### src/rtl/forwarding_hazard_unit_if.sv
// Decode-side fields in, EX operand-mux selects and load-use stall out.
// master drives the ID/EX fields; slave is the forwarding/hazard unit.
interface forwarding_hazard_unit_if #(
    parameter int REG_ADDR_W = 3,
    parameter int CNT_W      = 16
);
    logic [REG_ADDR_W-1:0] ID_Rs;
    logic [REG_ADDR_W-1:0] ID_Rt;
    logic                  ID_UsesRs;
    logic                  ID_UsesRt;
    logic                  ID_RegWrite;
    logic                  ID_MemRead;
    logic                  Flush;
    logic [REG_ADDR_W-1:0] EX_DestReg;
    logic [1:0]            ForwardA;
    logic [1:0]            ForwardB;
    logic                  Stall;
    logic [CNT_W-1:0]      StallCount;

    modport master (
        output ID_Rs, ID_Rt, ID_UsesRs, ID_UsesRt, ID_RegWrite, ID_MemRead,
        output Flush, EX_DestReg,
        input  ForwardA, ForwardB, Stall, StallCount
    );

    modport slave (
        input  ID_Rs, ID_Rt, ID_UsesRs, ID_UsesRt, ID_RegWrite, ID_MemRead,
        input  Flush, EX_DestReg,
        output ForwardA, ForwardB, Stall, StallCount
    );
endinterface

### src/rtl/forwarding_hazard_unit.sv
// Purpose: EX-stage ForwardA/ForwardB selects and load-use stall from internally tracked EX/MEM/WB tags.
// Latency: Stall combinational from ID fields; forward codes valid one edge after the consumer leaves ID.
// Backpressure: Stall holds PC and IF/ID and injects one bubble into EX; Flush squashes and suppresses Stall.
module forwarding_hazard_unit #(
    parameter int REG_ADDR_W         = 3,
    parameter int CNT_W              = 16,
    parameter int ZERO_REG_HARDWIRED = 1
) (
    input  logic                     Clk,
    input  logic                     Rst_n,
    forwarding_hazard_unit_if.slave  bus
);
    typedef struct packed {
        logic [REG_ADDR_W-1:0] rs;
        logic [REG_ADDR_W-1:0] rt;
        logic                  uses_rs;
        logic                  uses_rt;
        logic                  reg_write;
        logic                  mem_read;
    } ex_tag_t;

    typedef struct packed {
        logic [REG_ADDR_W-1:0] dest;
        logic                  reg_write;
        logic                  mem_read;
    } mem_tag_t;

    typedef struct packed {
        logic [REG_ADDR_W-1:0] dest;
        logic                  reg_write;
    } wb_tag_t;

    ex_tag_t          ex_tag_q,  ex_tag_d;
    mem_tag_t         mem_tag_q, mem_tag_d;
    wb_tag_t          wb_tag_q,  wb_tag_d;
    logic [CNT_W-1:0] stall_cnt_q, stall_cnt_d;

    logic       stall;
    logic       dest_live;
    logic       hit_rs;
    logic       hit_rt;
    logic [1:0] fwd_a;
    logic [1:0] fwd_b;

    function automatic logic is_zero_reg(input logic [REG_ADDR_W-1:0] r);
        return (ZERO_REG_HARDWIRED != 0) && (r == '0);
    endfunction

    // Loads in MEM are excluded: their data only exists once they reach WB.
    function automatic logic [1:0] fwd_sel(input logic uses, input logic [REG_ADDR_W-1:0] src,
                                           input mem_tag_t m, input wb_tag_t w);
        logic [1:0] sel;
        sel = 2'b00;
        if (uses && !is_zero_reg(src)) begin
            if (m.reg_write && !m.mem_read && m.dest == src) begin
                sel = 2'b10;
            end else if (w.reg_write && w.dest == src) begin
                sel = 2'b01;
            end
        end
        return sel;
    endfunction

    always_comb begin
        dest_live = !is_zero_reg(bus.EX_DestReg);
        hit_rs    = bus.ID_UsesRs && (bus.ID_Rs == bus.EX_DestReg);
        hit_rt    = bus.ID_UsesRt && (bus.ID_Rt == bus.EX_DestReg);
        stall     = ex_tag_q.mem_read && ex_tag_q.reg_write && dest_live
                    && (hit_rs || hit_rt) && !bus.Flush;
        fwd_a     = fwd_sel(ex_tag_q.uses_rs, ex_tag_q.rs, mem_tag_q, wb_tag_q);
        fwd_b     = fwd_sel(ex_tag_q.uses_rt, ex_tag_q.rt, mem_tag_q, wb_tag_q);
    end

    always_comb begin
        wb_tag_d           = wb_tag_q;
        mem_tag_d          = mem_tag_q;
        ex_tag_d           = ex_tag_q;
        stall_cnt_d        = stall_cnt_q;

        wb_tag_d.dest      = mem_tag_q.dest;
        wb_tag_d.reg_write = mem_tag_q.reg_write;

        mem_tag_d.dest      = bus.EX_DestReg;
        mem_tag_d.reg_write = ex_tag_q.reg_write;
        mem_tag_d.mem_read  = ex_tag_q.mem_read;

        if (stall || bus.Flush) begin
            ex_tag_d = '0;
        end else begin
            ex_tag_d.rs        = bus.ID_Rs;
            ex_tag_d.rt        = bus.ID_Rt;
            ex_tag_d.uses_rs   = bus.ID_UsesRs;
            ex_tag_d.uses_rt   = bus.ID_UsesRt;
            ex_tag_d.reg_write = bus.ID_RegWrite;
            ex_tag_d.mem_read  = bus.ID_MemRead;
        end

        if (stall && (stall_cnt_q != '1)) begin
            stall_cnt_d = stall_cnt_q + CNT_W'(1);
        end
    end

    always_ff @(posedge Clk or negedge Rst_n) begin
        if (!Rst_n) begin
            ex_tag_q    <= '0;
            mem_tag_q   <= '0;
            wb_tag_q    <= '0;
            stall_cnt_q <= '0;
        end else begin
            ex_tag_q    <= ex_tag_d;
            mem_tag_q   <= mem_tag_d;
            wb_tag_q    <= wb_tag_d;
            stall_cnt_q <= stall_cnt_d;
        end
    end

    assign bus.ForwardA   = fwd_a;
    assign bus.ForwardB   = fwd_b;
    assign bus.Stall      = stall;
    assign bus.StallCount = stall_cnt_q;
endmodule

### src/flat_wrapper.sv
// flat-port wrapper written by rule: the top's interface ports become plain ports
module forwarding_hazard_unit_flat 
#(
    parameter int REG_ADDR_W         = 3,
    parameter int CNT_W              = 16,
    parameter int ZERO_REG_HARDWIRED = 1
)
  (Clk, Rst_n, bus_ID_Rs, bus_ID_Rt, bus_ID_UsesRs, bus_ID_UsesRt, bus_ID_RegWrite, bus_ID_MemRead, bus_Flush, bus_EX_DestReg, bus_ForwardA, bus_ForwardB, bus_Stall, bus_StallCount);
  forwarding_hazard_unit_if #(.REG_ADDR_W(REG_ADDR_W), .CNT_W(CNT_W)) bus_i ();
  input  logic Clk;
  input  logic Rst_n;
  input wire logic [$bits(bus_i.ID_Rs)-1:0] bus_ID_Rs;
  input wire logic [$bits(bus_i.ID_Rt)-1:0] bus_ID_Rt;
  input wire logic [$bits(bus_i.ID_UsesRs)-1:0] bus_ID_UsesRs;
  input wire logic [$bits(bus_i.ID_UsesRt)-1:0] bus_ID_UsesRt;
  input wire logic [$bits(bus_i.ID_RegWrite)-1:0] bus_ID_RegWrite;
  input wire logic [$bits(bus_i.ID_MemRead)-1:0] bus_ID_MemRead;
  input wire logic [$bits(bus_i.Flush)-1:0] bus_Flush;
  input wire logic [$bits(bus_i.EX_DestReg)-1:0] bus_EX_DestReg;
  output wire logic [$bits(bus_i.ForwardA)-1:0] bus_ForwardA;
  output wire logic [$bits(bus_i.ForwardB)-1:0] bus_ForwardB;
  output wire logic [$bits(bus_i.Stall)-1:0] bus_Stall;
  output wire logic [$bits(bus_i.StallCount)-1:0] bus_StallCount;
  assign bus_i.ID_Rs = bus_ID_Rs;
  assign bus_i.ID_Rt = bus_ID_Rt;
  assign bus_i.ID_UsesRs = bus_ID_UsesRs;
  assign bus_i.ID_UsesRt = bus_ID_UsesRt;
  assign bus_i.ID_RegWrite = bus_ID_RegWrite;
  assign bus_i.ID_MemRead = bus_ID_MemRead;
  assign bus_i.Flush = bus_Flush;
  assign bus_i.EX_DestReg = bus_EX_DestReg;
  assign bus_ForwardA = bus_i.ForwardA;
  assign bus_ForwardB = bus_i.ForwardB;
  assign bus_Stall = bus_i.Stall;
  assign bus_StallCount = bus_i.StallCount;
  forwarding_hazard_unit #(.REG_ADDR_W(REG_ADDR_W), .CNT_W(CNT_W), .ZERO_REG_HARDWIRED(ZERO_REG_HARDWIRED)) u_core (.Clk(Clk), .Rst_n(Rst_n), .bus(bus_i));
endmodule
### config.mk
export PLATFORM = asap7
export DESIGN_NAME = forwarding_hazard_unit_flat
export DESIGN_NICKNAME = d
export VERILOG_FILES = /design/src/rtl/forwarding_hazard_unit_if.sv /design/src/rtl/forwarding_hazard_unit.sv /design/src/flat_wrapper.sv
export SDC_FILE = /design/constraint.sdc
export NUM_CORES = 1
export LEC_CHECK = 0
export ABC_AREA = 1
export BUFFER_PORTS_ARGS = -buffer_cell BUFx2_ASAP7_75t_R
export CORE_MARGIN = 0.75
export CORE_UTILIZATION = 30
export CORNER = BC
export DETAILED_ROUTE_END_ITERATION = 10
export PLACE_DENSITY = 0.48
export SLEW_MARGIN = 15
export SYNTH_ARGS = -nofsm -noshare
export SYNTH_HDL_FRONTEND = slang
export SYNTH_SLANG_ARGS = --single-unit
### constraint.sdc
# times in ps, capacitances in fF
create_clock -name Clk -period 250 [get_ports Clk]
set_clock_uncertainty 5 [all_clocks]
set_input_delay 0 -clock Clk [delete_from_list [all_inputs] [get_ports Clk]]
set_output_delay 0 -clock Clk [all_outputs]
set_load 1 [all_outputs]
==> impl_metrics.env <==
export IMPL_status="finished clean"
export IMPL_yosysWarnings=1
export IMPL_pwr_share_seq_pct=40.1
export IMPL_port_buffers=36
export IMPL_ios=37
export IMPL_hp_class="in -> reg"
export IMPL_crit_start="u_core.bus.StallCount[0]"
export IMPL_synth_area_leaders="DFFASRHQNx1 40%, NAND2x1 7.4%, XOR2x2 6.8%, OAI21x1 6.7%, NOR2x1 5.8%"
export IMPL_p_per_area_nw_per_um2=8940
export IMPL_drc=0
export IMPL_setup_violations=0
export IMPL_fin_cells=430
export IMPL_r2r_cells=8
export IMPL_holdBufCountCts=53
export IMPL_synth_top_area_share_pct=40.2
export IMPL_endpoint="u_core.bus.StallCount[5]"
export IMPL_cts_sinks=35
export IMPL_antenna_cells=0
export IMPL_critical_path_required_ps=273
export IMPL_m3_usage_pct=11.7
export IMPL_slew_viol_final=0
export IMPL_hold_viol_final=0
export IMPL_vias=2199
export IMPL_rsz0062_at_grt="false"
export IMPL_synth_simple_area_share_pct=31.6
export IMPL_critPathMaxStageDelay_ps=60
export IMPL_path_max_fanout=9
export IMPL_multi_input_area_um2=17.3
export IMPL_ir_drop_v=0.00243
export IMPL_p_int_mw=0.270
export IMPL_p_leak_nw=23.1
export IMPL_drt_pass1_iter_count=2
export IMPL_cts_htree_levels=2
export IMPL_path_depth=8
export IMPL_avgSynthCellArea_um2=0.148
export IMPL_r2r_slack_ps=39
export IMPL_synthAdderAreaFrac_pct=0
export IMPL_syn_area_um2=33.0
export IMPL_r2r_start="u_core.bus.StallCount[0]"
export IMPL_area_growth_pct=33.2
export IMPL_regArea_um2=13.3
export IMPL_ant_nets=0
export IMPL_clockBufferDepth=2
export IMPL_cpMaxStageDelayCell="DFFASRHQNx1"
export IMPL_cp_end_kind="flip-flop"
export IMPL_final_cell_mix="94 x BUFx2, 35 x DFFASRHQNx1, 35 x TIEHIx1, 32 x INVx1, 28 x NAND2x1"
export IMPL_synth_cell_type_count=27
export IMPL_cts_tree="built"
export IMPL_fin_crit_ps=211
export IMPL_syn_inst=223
export IMPL_die_h_um=12.0
export IMPL_swShare_pct=31.3
export IMPL_slew_headroom_pct=63.1
export IMPL_power_frac_clock_pct=36.1
export IMPL_crit_buf_inv=1
export IMPL_critPathLaunchType="flip-flop"
export IMPL_start_util_pct=30.7
export IMPL_max_cap_violations=0
export IMPL_synth_xor_area_share_pct=12.2
export IMPL_fin_setup_tns_ps=0
export IMPL_synth_comb_area_leader="simple AND/OR/NAND/NOR gates"
export IMPL_final_nets=370
export IMPL_drive_above_1_share_pct=42.9
export IMPL_mostFrequentLayoutCell="BUFx2"
export IMPL_track_usage_pct=5.39
export IMPL_die_area_um2=144
export IMPL_grt_pass1_wl_mm=1.02
export IMPL_die_x_um=12.0
export IMPL_vias_per_cell=5.11
export IMPL_ys_ff_latch=35
export IMPL_first_global_vias=2222
export IMPL_dp_hpwl_um=450
export IMPL_yosysSeqAreaShare_pct=40.2
export IMPL_tightest_slew_ps=118
export IMPL_rows=38
export IMPL_clk_latency_ps=39
export IMPL_gp_congestion=0.534
export IMPL_arrival_ps=235
export IMPL_core_region_area_um2=107
export IMPL_cts_resized=0
export IMPL_use_m2_pct=11.1
export IMPL_cts_buffers_inserted=5
export IMPL_wire_per_inst_um=1.38
export IMPL_grt_max_degree=36
export IMPL_path_class="reg -> reg"
export IMPL_synth_largest_area_cell="DFFASRHQNx1"
export IMPL_place_inst=370
export IMPL_synth_compound_area_share_pct=8.84
export IMPL_fin_crit_sh_pct=84.5
export IMPL_drt_total_wl_um=593
export IMPL_fillers=555
export IMPL_critical_path_top_delay_family="simple AND/OR/NAND/NOR gates"
export IMPL_drt_iter0_drc=39
export IMPL_postCtsSetupRepairBufs=0
export IMPL_path_cells="NOR2x2, NAND3x2, NOR2x2, NAND3x2, NAND2x2, BUFx6f, NAND2x1, NAND2x1"
export IMPL_r2r_end="u_core.bus.StallCount[5]"
export IMPL_use_m4_pct=1.74
export IMPL_clk_root_buffer_cell="BUFx2"
export IMPL_finish_utilization_pct=40.9
export IMPL_netSwitchingPower_mw=0.123
export IMPL_pwr_share_comb_pct=23.8
export IMPL_overflow=0
export IMPL_gr_max_usage_layer="M3"
export IMPL_clk_pin_slew_ps=25
export IMPL_fmax_mhz=4730
power by group through the flow:
stage | clock (mW) | sequential (mW) | combinational (mW)
final | 0.142 | 0.158 | 0.0936
after detailed placement | 0 | 0.162 | 0.0758
after global placement | 0 | 0.162 | 0.0760
after floorplan | 0 | 0.161 | 0.0578
after CTS | 0.144 | 0.158 | 0.0940
after global routing | 0.151 | 0.158 | 0.0987
metrics by stage:
stage               hold WS [ps]  power [mW]  worst slack [ps]  cell area, um^2
floorplan                  -21.9       0.219              46.1             34.5
detailed placement          3.03       0.238              38.8             39.3
CTS                         1.41       0.396              37.2             43.9
global placement            3.04       0.238              42.9             39.3
finish                      2.33       0.393              38.8             43.9
global route                1.02       0.409              28.4             43.9
sequential cells by signal (all words and copies together), names as in the netlist:
| name | count |
|---|---|
| u_core.bus.StallCount | 16 |
| u_core.ex_tag_q | 10 |
| u_core.mem_tag_q | 5 |
| u_core.wb_tag_q | 4 |
worst register-to-register path, stage delays in order, from the launching register on:
cell,delay (ps)
DFFASRHQNx1,60
NOR2x2,21
NAND3x2,15
NOR2x2,18
NAND3x2,11
NAND2x2,28
BUFx6f,24
NAND2x1,10
NAND2x1,8
worst min path at each step:
stage	start	slack, ps	to	cells past startpoint
after global routing	bus_ID_Rs[2]	1	u_core.ex_tag_q[9]	5
after global placement	bus_EX_DestReg[1]	3	u_core.mem_tag_q[3]	1
after CTS	bus_ID_Rt[1]	1	u_core.ex_tag_q[5]	5
after detailed placement	bus_EX_DestReg[1]	3	u_core.mem_tag_q[3]	1
final	bus_ID_Rs[2]	2	u_core.ex_tag_q[9]	5
after floorplan	Rst_n	-22	u_core.bus.StallCount[0]	0
cells in the mapped netlist:
library cell and number:
DFFASRHQNx1 35, INVx1 32, NAND2x1 28, NOR2x1 22, OAI21x1 19, XOR2x2 14, XNOR2x2 11, NAND3x1 10
NAND2x2 9, AND3x1 8, INVx2 6, AO21x1 4, NOR2x2 4, AND2x2 3, AOI21x1 3, NAND3x2 3
OR5x1 2, AND5x1 1, BUFx12f 1, BUFx2 1, BUFx3 1, INVx3 1, INVx5 1, NOR3x1 1
OR3x1 1, OR4x1 1, TIEHIx1 1
kinds of logic after synthesis:
| group | after synthesis |
|---|---|
| buffers and inverters | 43 |
| AO/OA/AOI/OAI | 26 |
| flip-flops | 35 |
| XOR/XNOR | 25 |
| AND/OR/NAND/NOR | 93 |
| other | 1 |
layer usage:
| metal | vias up | routed length [um] |
|---|---|---|
| M1 | 907 | - |
| M2 | 1204 | 227 |
| M3 | 62 | 321 |
| M4 | 26 | 27 |
| M5 | 0 | 17 |
| M6 | 0 | 0 |
| M7 | - | 0 |
final cells by class:
class | instances | area share [%]
repair buffers | 93 | 15.7
tie cells | 35 | 3.48
flip-flops and latches | 35 | 30.2
clock buffers | 7 | 1.76
inverters | 40 | 4.38
well taps | 76 | 5.04
multi-input cells | 144 | 39.4
(Power assumes the default switching activity.)
